## config.mk

```make
export PLATFORM = asap7
export DESIGN_NAME = regfile_seq
export DESIGN_NICKNAME = d
export VERILOG_FILES = /design/src/rtl/regfile_seq.sv
export SDC_FILE = /design/constraint.sdc
export NUM_CORES = 1
export LEC_CHECK = 0
export BUFFER_PORTS_ARGS = -buffer_cell BUFx2_ASAP7_75t_R
export CORE_ASPECT_RATIO = 0.75
export CORE_MARGIN = 1.5
export CORE_UTILIZATION = 55
export CORNER = TC
export CTS_CLUSTER_DIAMETER = 30
export DETAILED_ROUTE_END_ITERATION = 8
export GPL_ROUTABILITY_DRIVEN = 0
export PLACE_DENSITY = 0.81
export SLEW_MARGIN = 20
export SYNTH_ARGS = -nofsm -noshare
export SYNTH_HDL_FRONTEND = slang
export SYNTH_SLANG_ARGS = --single-unit
```

## constraint.sdc

```tcl
# times in ps, capacitances in fF
create_clock -name clk -period 460 [get_ports clk]
set_input_delay 23 -clock clk [delete_from_list [all_inputs] [get_ports clk]]
set_output_delay 23 -clock clk [all_outputs]
set_load 5 [all_outputs]
```

## src/rtl/regfile_seq.sv

```systemverilog
// Command sequencer driving a 16x4 register file with a registered read port.
// Runs one command at a time: read, ALU, write back, then a done pulse.
module regfile_seq #(
  parameter int DW = 4,
  parameter int AW = 4
) (
  input  logic          clk,
  input  logic          rst,
  input  logic          cmd_valid,
  output logic          cmd_ready,
  input  logic [2:0]    cmd_op,
  input  logic [AW-1:0] cmd_rs1,
  input  logic [AW-1:0] cmd_rs2,
  input  logic [AW-1:0] cmd_rd,
  input  logic [DW-1:0] cmd_imm,
  output logic [AW-1:0] rr1,
  output logic [AW-1:0] rr2,
  output logic [AW-1:0] wr,
  output logic [DW-1:0] wdata,
  output logic          wenable,
  input  logic [DW-1:0] outreg1,
  input  logic [DW-1:0] outreg2,
  output logic [DW-1:0] result,
  output logic          carry,
  output logic          zero,
  output logic          done
);

  localparam logic [2:0] OP_ADD = 3'd0;
  localparam logic [2:0] OP_SUB = 3'd1;
  localparam logic [2:0] OP_AND = 3'd2;
  localparam logic [2:0] OP_OR  = 3'd3;
  localparam logic [2:0] OP_XOR = 3'd4;
  localparam logic [2:0] OP_LDI = 3'd5;
  localparam logic [2:0] OP_MOV = 3'd6;
  localparam logic [2:0] OP_RD  = 3'd7;

  typedef enum logic [2:0] {
    S_IDLE,
    S_READ,
    S_CAPT,
    S_WRITE,
    S_DONE
  } state_t;

  state_t        state;
  state_t        state_n;
  logic [2:0]    op_q;
  logic [AW-1:0] rd_q;
  logic          accept;
  logic          is_ldi;

  logic [DW:0]   sum;
  logic [DW:0]   diff;
  logic [DW-1:0] alu_res;
  logic          alu_c;

  assign accept = cmd_valid && cmd_ready;
  assign is_ldi = (cmd_op == OP_LDI);

  always_ff @(posedge clk or posedge rst) begin
    if (rst) begin
      state <= S_IDLE;
    end else begin
      state <= state_n;
    end
  end

  always_comb begin
    state_n = state;
    unique case (state)
      S_IDLE: begin
        if (accept) begin
          state_n = is_ldi ? S_WRITE : S_READ;
        end
      end
      S_READ:  state_n = S_CAPT;
      S_CAPT:  state_n = (op_q == OP_RD) ? S_DONE : S_WRITE;
      S_WRITE: state_n = S_DONE;
      S_DONE:  state_n = S_IDLE;
      default: state_n = S_IDLE;
    endcase
  end

  always_comb begin
    alu_res = '0;
    alu_c   = 1'b0;
    sum     = {1'b0, outreg1} + {1'b0, outreg2};
    diff    = {1'b0, outreg1} - {1'b0, outreg2};
    unique case (1'b1)
      (op_q == OP_ADD): begin
        alu_res = sum[DW-1:0];
        alu_c   = sum[DW];
      end
      (op_q == OP_SUB): begin
        alu_res = diff[DW-1:0];
        alu_c   = diff[DW];
      end
      (op_q == OP_AND): alu_res = outreg1 & outreg2;
      (op_q == OP_OR):  alu_res = outreg1 | outreg2;
      (op_q == OP_XOR): alu_res = outreg1 ^ outreg2;
      (op_q == OP_MOV),
      (op_q == OP_RD):  alu_res = outreg1;
      default: alu_res = '0;
    endcase
  end

  // Handshake/strobe outputs are registered copies of the next state.
  always_ff @(posedge clk or posedge rst) begin
    if (rst) begin
      cmd_ready <= 1'b1;
      wenable   <= 1'b0;
      done      <= 1'b0;
      op_q      <= '0;
      rd_q      <= '0;
      rr1       <= '0;
      rr2       <= '0;
      wr        <= '0;
      wdata     <= '0;
      result    <= '0;
      carry     <= 1'b0;
      zero      <= 1'b0;
    end else begin
      cmd_ready <= (state_n == S_IDLE);
      wenable   <= (state_n == S_WRITE);
      done      <= (state_n == S_DONE);
      if (accept) begin
        op_q <= cmd_op;
        rd_q <= cmd_rd;
        if (is_ldi) begin
          wr     <= cmd_rd;
          wdata  <= cmd_imm;
          result <= cmd_imm;
          carry  <= 1'b0;
          zero   <= (cmd_imm == '0);
        end else begin
          rr1 <= cmd_rs1;
          rr2 <= cmd_rs2;
        end
      end
      if (state == S_CAPT) begin
        result <= alu_res;
        carry  <= alu_c;
        zero   <= (alu_res == '0);
        if (op_q != OP_RD) begin
          wr    <= rd_q;
          wdata <= alu_res;
        end
      end
    end
  end

endmodule

```

# Yosys cells after proc, flatten, opt, wreduce, memory -nomap -nowiden
# Index checks and enable logic that the tools add are counted.
[classes] reduce_logical=11 muxes=23 add_sub_neg=2 bitwise_logic=4 eq_ne=13
[ops] operator="two-way mux 4 bit" n=11
[ops] operator="one-hot mux 4 bit (6 select lines)" n=1
[ops] operator="== test 3 x 2 -> 1 bit, second input constant" n=5
[ops] operator="== test 3 bit, second input constant" n=5
[ops] operator="one-hot mux 3 bit (4 select lines)" n=1
[ops] operator="logical NOT 3 bit" n=3
[ops] operator="logical NOT 4 bit" n=2
[ops] operator="== test 3 x 1 -> 1 bit, second input constant" n=2
[ops] operator="two-way mux 1 bit" n=6
[ops] operator="two-way mux 3 bit" n=2
[ops] operator="adder 4 x 4 -> 5 bit" n=1
[ops] operator="subtractor 4 x 4 -> 5 bit" n=1
[ops] operator="AND 4 bit" n=1
[ops] operator="OR 4 bit" n=1
[ops] operator="AND reduction 2 bit" n=2
[ops] operator="nonzero test 2 bit" n=2
[ops] operator="bitwise XOR 4 bit" n=1
[ops] operator="!= test 3 bit, second input constant" n=1
[ops] operator="two-way mux 2 bit" n=1
[ops] operator="one-hot mux 1 bit (2 select lines)" n=1
[ops] operator="OR reduction 2 bit" n=1
[ops] operator="logical AND 1 bit" n=1
[ops] operator="inverter 1 bit" n=1
[totals] in_bits=30 output_inout_bits=25 word_cells=66 reg_bits=35

# Logic depth before layout (Yosys ltp)
# Gate-level depths: netlist (run 1).
[depth] ltp_word=5 depth_mapped=11 ltp_nobuf=11

# Worst setup path after synthesis (run 1)
# OpenSTA, ideal clock, no wires.
[synth_path] path_type="in2reg" from="input outreg1[1]" to="register zero" path_stages=11 setup_time_ps=22.4 path_slack_ps=145.3 required_time_ps=437.6 path_buffers=0 arrival_ps=292.3 path_cell_list="INVx1 > FAx1 > INVx1 > FAx1 > FAx1 > INVx1 > AND4x2 > OR3x1 > AO221x1 > OR4x1 > AOI21x1"
[synth_via] elab_chain_len=4 elab_cells_between_ends=8 classes_between="add/sub (2); mux (2); bitwise (3); reduce/logical (1)"
[synth_lines] element="start: declaration" line_no="21" text="input logic [DW-1:0] outreg1,"
[synth_lines] element="subtractor 4 x 4 -> 5 bit, or another cell as far along" line_no="89" text="diff = {1'b0, outreg1} - {1'b0, outreg2};"
[synth_lines] element="one-hot mux 4 bit (6 select lines) *" line_no="90" text="unique case (1'b1)"
[synth_lines] element="logical NOT 4 bit *" line_no="144" text="zero <= (alu_res == '0);"
[synth_lines] element="two-way mux 1 bit *" line_no="141" text="if (state == S_CAPT) begin"
[synth_lines] element="end signal: assignment" line_no="135" text="zero <= (cmd_imm == '0);"
[synth_lines] element="end signal: assignment" line_no="144"
[synth_lines] element="end: declaration" line_no="25" text="output logic zero,"
# Mark *: on every way between the ends. The rest lies on a longest branch, timed or not.
# A chain may end at the register's enable or synchronous reset.

# Worst setup path in the final report (run 1)
[layout_path] from="register op_q[1]" to="register zero"
[layout_via] elab_chain_len=5 elab_cells_between_ends=11 classes_between="eq/ne (6); mux (2); reduce/logical (3)"
[layout_lines] element="start: declaration" line_no="48" text="logic [2:0] op_q;"
[layout_lines] element="start signal: assignment" line_no="128" text="op_q <= cmd_op;"
[layout_lines] element="== test 3 bit (on tied branches)" line_no="102, 103"
[layout_lines] element="OR reduction 2 bit" line_no="90"
[layout_lines] element="one-hot mux 4 bit (6 select lines) *" line_no="90"
[layout_lines] element="logical NOT 4 bit *" line_no="144"
[layout_lines] element="two-way mux 1 bit *" line_no="141"
# Marks and branches as above.

==> metrics.md, run 1 <==
| Metric | Value |
|---|---|
| Clock root buffer | BUFx2 |
| DRC viols | 0 |
| Routed wire length per instance | 1.72 um |
| Initial core utilization | 56.4% |
| CTS tree | built |
| Worst Setup End Kind | flip-flop |
| Core Region | 56.7 um^2 |
| Unique masters post-synth | 38 |
| Share of layout cells above drive strength 1 | 43.1% |
| Port Buf Inserts | 54 |
| Yosys top cell area share | 40.3% |
| CTS Buf Count | 5 |
| Power Dens Cells | 14500 nW/um^2 |
| Most common cell after layout, fill and taps aside | BUFx2 |
| Reg clk slew, reported paths | 33 ps |
| Hold path cells | 3 |
| Vias in the first global route | 2386 |
| FMAX | 2940 MHz |
| Final ANT Viol Nets | 0 |
| Final period utilization | 74.0% |
| Outcome | finished clean |
| R2R depth | 6 |
| Vias/cell | 6.56 |
| Rel. slew slack | 63.7% |
| Leakage power | 26.2 nW |
| Cells after Synth | 236 |
| Die area | 113 um^2 |
| Worst-Skew Late Latency | 52 ps |
| Fin. Hold Viols | 0 |
| CTS resizes | 0 |
| Most frequent cells in the layout | 75 x BUFx2, 40 x INVx1, 34 x DFFASRHQNx1, 34 x TIEHIx1, 23 x NAND2x1 |
| RSZ-0062 raised after global routing | false |
| Setup slack, reg-to-reg | 119 ps |
| Synth-to-Final Area Change | 24.8% |
| Hold Path Sink | rr1[0] |
| Synth warnings | 1 |
| Critical path launch point type | flip-flop |
| Vias | 2537 |
| Hold Crit Start | cmd_rs1[0] |
| Routed wire length | 664 um |
| Required time worst endpoint | 495 ps |
| Post-CTS setup buffer count | 0 |
| Die Width | 11.8 um |
| Crit path time final | 341 ps |
| Setup TNS | 0 ps |
| Tot GR Track Use | 7.30% |
| H-tree levels | 2 |
| # rows | 24 |
| Synthesized area | 32.0 um^2 |
| # fillers | 336 |
| Pre-antenna DRT Iters | 4 |
| Crit path max fanout | 11 |
| Setup Skew | 4.04 ps |
| Layout Nets | 372 |
| Ant diodes | 0 |
| Worst r2r dst | zero |
| Area contributors post-synth | DFFASRHQNx1 40%, OA21x2 7.0%, NAND2x1 6.3%, OA211x2 5.8%, INVx1 5.5% |
| Gr ovfl total | 0 |
| FF+latch count, synth | 34 |
| Worst Max-Slew Pin Slew | 116 ps |
| CTS Sinks | 34 |
| Count of final setup violators | 0 |
| Max Cap Viol | 0 |
| Iter 0 DRT Violations | 106 |
| Final Core Density | 70.4% |
| Hpwl dp | 510 um |
| Largest net degree at the start of global routing | 22 |
| Synth area leader | DFFASRHQNx1 |
| Worst EP arrival | 376 ps |
| Slew Viols, Final | 0 |
| Die Span Y | 9.61 um |
| Post-Syn Area per Cell | 0.136 um^2 |
| Worst vdd ir | 0.00342 V |
| Setup CP Type | flip-flop to flip-flop |
| Min-Delay Path Class | input port to flip-flop |
| First-pass GRT wire length | 1.07 mm |
| IO Pins | 55 |
| CTS max path bufs | 2 |
| Sequential area share after synthesis | 40.3% |
| Reg-to-reg startpoint | op_q[1] |
## synthesized netlist by cell type
| cell type | n |
|---|---|
| OR2x2 | 5 |
| INVx3 | 1 |
| AND2x2 | 8 |
| TIEHIx1 | 1 |
| AOI21x1 | 9 |
| NOR2x1 | 4 |
| NOR3x1 | 3 |
| MAJx2 | 1 |
| FAx1 | 4 |
| DFFASRHQNx1 | 34 |
| AND2x4 | 1 |
| AO21x1 | 18 |
| AO222x2 | 1 |
| BUFx12f | 1 |
| BUFx3 | 1 |
| AO31x2 | 1 |
| INVx2 | 3 |
| OA211x2 | 16 |
| AND4x1 | 1 |
| OA21x2 | 22 |
| OR4x1 | 3 |
| BUFx6f | 1 |
| NAND2x1 | 23 |
| OR3x1 | 5 |
| AO32x1 | 3 |
| XNOR2x2 | 2 |
| AND3x1 | 7 |
| AO211x2 | 1 |
| BUFx2 | 6 |
| NAND3x1 | 1 |
| XOR2x2 | 1 |
| AND4x2 | 1 |
| INVx1 | 40 |
| INVx5 | 1 |
| AO33x2 | 1 |
| AOI211x1 | 2 |
| AO221x1 | 2 |
| OA31x2 | 1 |
## worst max path at each step
stage | startpoint | end | slack (ps) | cells after the start
3_5_place_dp | outreg1[1] | zero | 102 | 12
4_1_cts | op_q[1] | zero | 121 | 6
2_1_floorplan | outreg1[1] | zero | 145 | 11
3_3_place_gp | outreg1[1] | zero | 107 | 12
5_1_grt | op_q[1] | zero | 115 | 6
6_report | op_q[1] | zero | 119 | 6
## per-stage QoR
step                      worst slack (ps)  std cells  total power, mW  area [um^2]  hold WS, ps
after floorplan                        145        269            0.470         33.4         33.7
after global placement                 107        363            0.518         37.9         50.2
after detailed placement               102        363            0.521         37.9         50.3
after CTS                              121        387            0.580         39.9         4.21
after global routing                   115        387            0.599         39.9         1.84
final                                  119        387            0.580         39.9         4.90
## cells by family after synthesis
group	after synthesis	synth area share (%)
AO/OA/AOI/OAI	77	27.3
other	1	0.137
AND/OR/NAND/NOR	62	18.3
adder cells (fa/ha/maj)	5	2.96
flip-flops	34	40.3
buffers and inverters	54	9.48
XOR/XNOR	3	1.50
## registers in the layout, indices dropped and copies added (netlist names)
name and count:
wdata 4, result 4, carry 1, zero 1, wenable 1, wr 4
rd_q 4, rr1 4, done 1, op_q 3, state 2, cmd_ready 1
rr2 4
## critical path: stages, from the launching register on
cell	delay, ps
DFFASRHQNx1	110
AND2x2	48
AO33x2	48
AO211x2	26
OR4x1	37
OR4x1	40
AOI21x1	13
## layout make-up
type	instances	area [um^2]	share of cell area, %
clock inverters	1	0.0875	0.219
repair buffers	71	5.19	13.0
tie cells	34	1.49	3.73
inverters	45	2.10	5.26
multi-input cells	147	16.0	40.1
flip-flops and latches	34	12.9	32.3
clock buffers	7	0.744	1.86
well taps	48	1.40	3.51
## power by group
| part | total [mW] | internal [mW] | switching [mW] |
|---|---|---|---|
| logic | 0.329 | 0.147 | 0.182 |
| clock network | 0.0589 | 0.0284 | 0.0304 |
| registers | 0.191 | 0.152 | 0.0395 |
| total | 0.580 | 0.328 | 0.252 |
## routing by layer
metal | global-route usage, % | vias up | wire (um)
M7 | 0 | - | 0
M1 | - | 955 | -
M5 | 2.53 | 0 | 37
M4 | 2.68 | 38 | 85
M2 | 17.1 | 1348 | 244
M6 | 0 | 0 | 0
M3 | 13.4 | 196 | 296
## what timing repair did
item / in CTS / in global routing
hold endpoints to repair: 28 / 0
endpoints found under the setup margin: 0 / 0
hold buffers: 16 / 0
No activity file was read; power rests on OpenSTA's default activity.
==> run 2: changes to the inputs <==
==> constraint.sdc (replaced) <==
# times in ps, capacitances in fF
create_clock -name clk -period 350 [get_ports clk]
set_input_delay 17.5 -clock clk [delete_from_list [all_inputs] [get_ports clk]]
set_output_delay 17.5 -clock clk [all_outputs]
set_load 5 [all_outputs]
==> metrics.md, run 2 (synthesized netlist as in run 1, its figures left out) <==
| Metric | Value |
|---|---|
| Gate power share | 59.2% (+2.4 points) |
| DRC viols | 0 (unchanged) |
| Hpwl dp | 517 um (+1.4%) |
| Iter 0 DRT Violations | 76 (-28%) |
| Setup Skew | 4.23 ps (+0.196 ps) |
| Area post-placement | 38.4 um^2 (+1.4%) |
| Setup CP Type | flip-flop to flip-flop |
| Clock root buffer | BUFx2 |
| # fillers | 297 (-12%) |
| Hold Crit Start | cmd_rd[2] |
| CTS tree | built |
| Crit path max fanout | 7 (-4) |
| Power Dens Cells | 18700 nW/um^2 (+29%) |
| Port Buf Inserts | 54 (unchanged) |
| CTS resizes | 0 (unchanged) |
| Die area | 113 um^2 (unchanged) |
| Pre-antenna DRT Iters | 4 (unchanged) |
| Max Used Layer | M5 |
| M2 Routed Length | 257 um (+5.3%) |
| R2R depth | 6 (unchanged) |
| Crit path time final | 308 ps (-32.2 ps) |
| Total chip power | 771 uW (+33%) |
| First-pass GRT wire length | 1.09 mm (+1.5%) |
| Vias in the first global route | 2351 (-1.5%) |
| Final worst slack | 41.6 ps (-77.8 ps) |
| Gr ovfl total | 0 (unchanged) |
| Core Region | 56.7 um^2 (unchanged) |
| Final period utilization | 88.1% (+14 points) |
| Worst vdd ir | 0.00450 V (+32%) |
| Largest net degree at the start of global routing | 23 (+4.5%) |
| Clk network pwr share | 10.0% (-0.2 points) |
| Hold path cells | 3 (unchanged) |
| Slew Viols, Final | 0 (unchanged) |
| Routed wire length | 677 um (+2.0%) |
| Vias/cell | 6.51 (-0.62%) |
| M3 Wirelength | 303 um (+2.4%) |
| Placed cells | 369 (+1.7%) |
| Synth-to-Final Area Change | 28.9% |
| Worst EP arrival | 342 ps (-34 ps) |
| Worst-Skew Late Latency | 51 ps (about the same) |
| Worst Setup End Kind | flip-flop |
| Fin. Hold Viols | 0 (unchanged) |
| Ant diodes | 0 (unchanged) |
| Min-Delay Path Class | input port to flip-flop |
| Most frequent cells in the layout | 87 x BUFx2, 40 x INVx1, 34 x DFFASRHQNx1, 34 x TIEHIx1, 23 x NAND2x1 |
| Outcome | finished clean |
| Count of final setup violators | 0 (unchanged) |
| Post-CTS setup buffer count | 0 (unchanged) |
| Internal power | 439 uW (+34%) |
| Final cell count without fillers | 404 (+4.4%) |
| M4 routed wirelength | 78 um (-8.2%) |
| Final ANT Viol Nets | 0 (unchanged) |
| Rel. slew slack | 64.0% (+0.28 points) |
| Reg clk slew, reported paths | 32 ps (about the same) |
| Pre-CTS WS | 12.6 ps (-89.4 ps) |
| Setup TNS | 0 ps (unchanged) |
| Net Sw Frac | 43.0% (-0.47 points) |
| Leakage power | 27.6 nW (+5.1%) |
| CTS Sinks | 34 (unchanged) |
| H-tree levels | 2 (unchanged) |
| Routed wire length per instance | 1.68 um (-2.3%) |
| # rows | 24 (unchanged) |
| Max Cap Viol | 0 (unchanged) |
| Most common cell after layout, fill and taps aside | BUFx2 |
| Die Span Y | 9.61 um (unchanged) |
| P_sw | 331 uW (+32%) |
| Share of layout cells above drive strength 1 | 45.8% (+2.7 points) |
| Critical path launch point type | flip-flop |
| Reg-to-reg startpoint | op_q[0] |
| Worst hold margin | 2.22 ps (-2.67 ps) |
| IO Pins | 55 (unchanged) |
| FMAX | 3240 MHz (+10%) |
| Worst Max-Slew Pin Slew | 115 ps (-0.891 ps) |
| RSZ-0062 raised after global routing | false |
| CTS max path bufs | 2 (unchanged) |
| Design Area, Final | 41.2 um^2 (+3.3%) |
| Die Width | 11.8 um (unchanged) |
| Final Core Density | 72.7% (+2.3 points) |
| Initial core utilization | 56.4% (unchanged) |
| Sequential share of power | 30.8% (-2.2 points) |
| Layout Nets | 389 (+4.6%) |
| Critical Path Start | op_q[0] |
| Vias | 2632 (+3.7%) |
| CTS hold repair buffers | 23 (+7) |
| CTS Buf Count | 5 (unchanged) |
| Tot GR Track Use | 7.42% (+0.12 points) |
| Required time worst endpoint | 384 ps (-111 ps) |
run 2: power by group through the flow:
stage | Clock, mW | Combinational (mW) | Sequential, mW
5_1_grt | 0.0801 | 0.477 | 0.241
6_report | 0.0772 | 0.456 | 0.237
4_1_cts | 0.0776 | 0.456 | 0.237
2_1_floorplan | 0 | 0.383 | 0.235
3_3_place_gp | 0 | 0.447 | 0.240
3_5_place_dp | 0 | 0.450 | 0.241
run 2: worst max-delay path, cell delays in order (launching register included):
cell and delay (ps):
DFFASRHQNx1 92, BUFx3 39, AO33x2 44, AO211x2 25, OR4x1 37, OR4x1 40, AOI21x1 13
run 2: final timing paths:
check	to	slack [ps]
min in group asynchronous	wdata[1]	3
max in group asynchronous	rd_q[0]	253
hold / removal	rd_q[2]	2
hold reg to reg	wr[1]	54
setup reg to reg	zero	42
setup / recovery	zero	42
run 2: cell type report:
cell class	instances	area (um^2)	share of cell area, %
well taps	48	1.40	3.39
clock buffers	8	0.816	1.98
tie cells	34	1.49	3.61
inverters	45	2.10	5.09
flip-flops and latches	34	12.9	31.3
multi-input cells	147	16.0	38.9
repair buffers	88	6.52	15.8
run 2: layer usage:
metal	GRT usage, %	vias to the layer above
M3	13.2	201
M1	-	989
M6	0	0
M7	0	-
M4	2.68	40
M2	17.8	1402
M5	2.72	0
==> run 3: changes to the inputs <==
--- a/config.mk
+++ b/config.mk
@@ -6,7 +6,6 @@
 export NUM_CORES = 1
 export LEC_CHECK = 0
 export BUFFER_PORTS_ARGS = -buffer_cell BUFx2_ASAP7_75t_R
-export CORE_ASPECT_RATIO = 0.75
 export CORE_MARGIN = 1.5
 export CORE_UTILIZATION = 55
 export CORNER = TC
@@ -14,6 +13,7 @@
 export DETAILED_ROUTE_END_ITERATION = 8
 export GPL_ROUTABILITY_DRIVEN = 0
 export PLACE_DENSITY = 0.81
+export REMOVE_ABC_BUFFERS = 1
 export SLEW_MARGIN = 20
 export SYNTH_ARGS = -nofsm -noshare
 export SYNTH_HDL_FRONTEND = slang
==> metrics.md, run 3 (synthesized netlist as in run 1, its figures left out) <==
| Metric | Value |
|---|---|
| Worst Setup End Kind | flip-flop |
| Outcome | finished clean |
| Ant diodes | 0 (unchanged) |
| Hold path cells | 4 (+1) |
| Setup CP Type | flip-flop to flip-flop |
| Setup Skew | 4.83 ps (+0.595 ps) |
| Total chip power | 765 uW (-0.79%) |
| RSZ-0062 raised after global routing | false |
| Worst EP arrival | 348 ps (+6 ps) |
| Final cell count without fillers | 415 (+2.7%) |
| Worst vdd ir | 0.00385 V (-15%) |
| Clock root buffer | BUFx2 |
| Slew Viols, Final | 0 (unchanged) |
| CTS max path bufs | 2 (unchanged) |
| Reg clk slew, reported paths | 34 ps (+2 ps) |
| Slowest-stage cell, CP | DFFASRHQNx1 |
| M3 Wirelength | 325 um (+7.3%) |
| Crit path max-delay family | simple AND/OR/NAND/NOR gates |
| Critical-path cell list | BUFx3 -> AND2x4 -> AO32x1 -> AO211x2 -> OR4x1 -> OR4x1 -> AOI21x1 |
| Setup TNS | 0 ps (unchanged) |
| Share of layout cells above drive strength 1 | 46.5% (+0.75 points) |
| Worst path max stage delay | 83 ps (-10 ps) |
| IO Pins | 55 (unchanged) |
| M2 Routed Length | 248 um (-3.5%) |
| Final period utilization | 89.5% (+1.4 points) |
| Iter 0 DRT Violations | 40 (-47%) |
| M4 routed wirelength | 80 um (+2.6%) |
| Worst r2r dst | zero |
| FMAX | 3190 MHz (-1.6%) |
| Placed cells | 376 (+1.9%) |
| Largest net degree at the start of global routing | 23 (unchanged) |
| Worst-Skew Late Latency | 53 ps (+2 ps) |
| R2R depth | 7 (+1) |
| P_sw | 335 uW (+1.2%) |
| Required time worst endpoint | 385 ps (about the same) |
| Internal power | 430 uW (-2.3%) |
| Routed wire length | 687 um (+1.5%) |
| Min-Delay Path Class | input port to flip-flop |
| Power Dens Cells | 18400 nW/um^2 (-1.8%) |
| Vias in the first global route | 2483 (+5.6%) |
| Critical path launch point type | flip-flop |
| Pre-antenna DRT Iters | 6 (+2) |
| Max Used Layer | M5 |
| Setup slack, reg-to-reg | 37 ps (-5 ps) |
| Tot GR Track Use | 7.57% (+0.15 points) |
| Critical Path Start | op_q[1] |
| Gr ovfl total | 0 (unchanged) |
| Leakage power | 27.8 nW (+0.69%) |
| Die area | 113 um^2 (-0.43%) |
| Port Buf Inserts | 54 (unchanged) |
| Reg-to-reg startpoint | op_q[1] |
| Crit path time final | 313 ps (+4.96 ps) |
| Core Region | 55.5 um^2 (-2.1%) |
| CTS Sinks | 34 (unchanged) |
| Clk network pwr share | 8.8% (-1.2 points) |
| H-tree levels | 2 (unchanged) |
| Final Core Density | 75.0% (+2.3 points) |
| Die Span Y | 10.6 um (+11%) |
| Hold Path Sink | zero |
| Post-CTS setup buffer count | 0 (unchanged) |
| Max Cap Viol | 0 (unchanged) |
| CTS resizes | 0 (unchanged) |
| Rel. slew slack | 38.9% (-25 points) |
| DRC viols | 0 (unchanged) |
| Crit-path most repeated cell | OR4x1 |
| Fin. Hold Viols | 0 (unchanged) |
| Worst Max-Slew Pin Slew | 195 ps (+80.2 ps) |
| Vias | 2591 (-1.6%) |
| Count of final setup violators | 0 (unchanged) |
| Gate power share | 60.0% (+0.8 points) |
| Hold Crit Start | cmd_imm[1] |
| Net Sw Frac | 43.8% (+0.84 points) |
| Sequential share of power | 31.2% (+0.4 points) |
| CTS Buf Count | 5 (unchanged) |
| # rows | 27 (+13%) |
| Synth-to-Final Area Change | 30.2% |
| Initial core utilization | 57.6% (+1.2 points) |
| Hpwl dp | 524 um (+1.4%) |
| Routed wire length per instance | 1.66 um (-1.2%) |
| CTS tree | built |
| Vias/cell | 6.24 (-4.2%) |
| Most common cell after layout, fill and taps aside | BUFx2 |
| Final ANT Viol Nets | 0 (unchanged) |
| First-pass GRT wire length | 1.12 mm (+2.8%) |
| Die Width | 10.6 um (-10%) |
| CTS hold repair buffers | 30 (+30%) |
| Layout Nets | 394 (+1.3%) |
| Crit path max fanout | 9 (+2) |
| Most frequent cells in the layout | 90 x BUFx2, 40 x INVx1, 34 x DFFASRHQNx1, 34 x TIEHIx1, 23 x NAND2x1 |
| WP buf/inv | 1 (unchanged) |
run 3: changes by cell type in the layout (fill, tap and decap cells not counted), sizes merged:
cell and delta:
BUF +3, INV +2
run 3: layout make-up:
class	instances	area, um^2
clock buffer	6	0.539
tap	54	1.57
clock inverter	2	0.146
multi-input combinational	147	16.0
inverter	45	2.10
sequential	34	12.9
tie	34	1.49
timing repair buffer	93	6.90
fill	298	13.9
run 3: worst max path at each step:
stage,end,cells after the start
6_report,zero,7
2_1_floorplan,zero,6
4_1_cts,zero,7
3_3_place_gp,zero,12
5_1_grt,zero,7
3_5_place_dp,zero,12
run 3: worst min-delay path, delay by kind of cell:
kind	cells	cell delay [ps]
buffers and inverters	1	15
AOI/OAI and AO/OA	2	28
and+or+nand+nor	1	14
run 3: power by group through the flow:
stage               combinational [mW]  sequential, mW  clock (mW)
floorplan                        0.347           0.248           0
global placement                 0.448           0.242           0
detailed placement               0.452           0.243           0
CTS                              0.459           0.238      0.0679
global route                     0.479           0.242      0.0711
finish                           0.459           0.239      0.0674
run 3: per-stage QoR:
stage          area [um^2]  hold WS [ps]  setup WS, ps
3_3_place_gp          38.7          44.7          14.6
6_report              41.7          4.41          36.7
4_1_cts               41.6         0.282          37.0
5_1_grt               41.7          1.88          30.7
3_5_place_dp          38.7          44.8          7.95
2_1_floorplan         32.5          28.2          30.8
run 3: per-layer routing:
metal,track usage [%],vias up
M7,0,-
M6,0,0
M5,2.57,0
M4,3.14,30
M3,15.0,186
M2,16.2,1376
M1,-,999
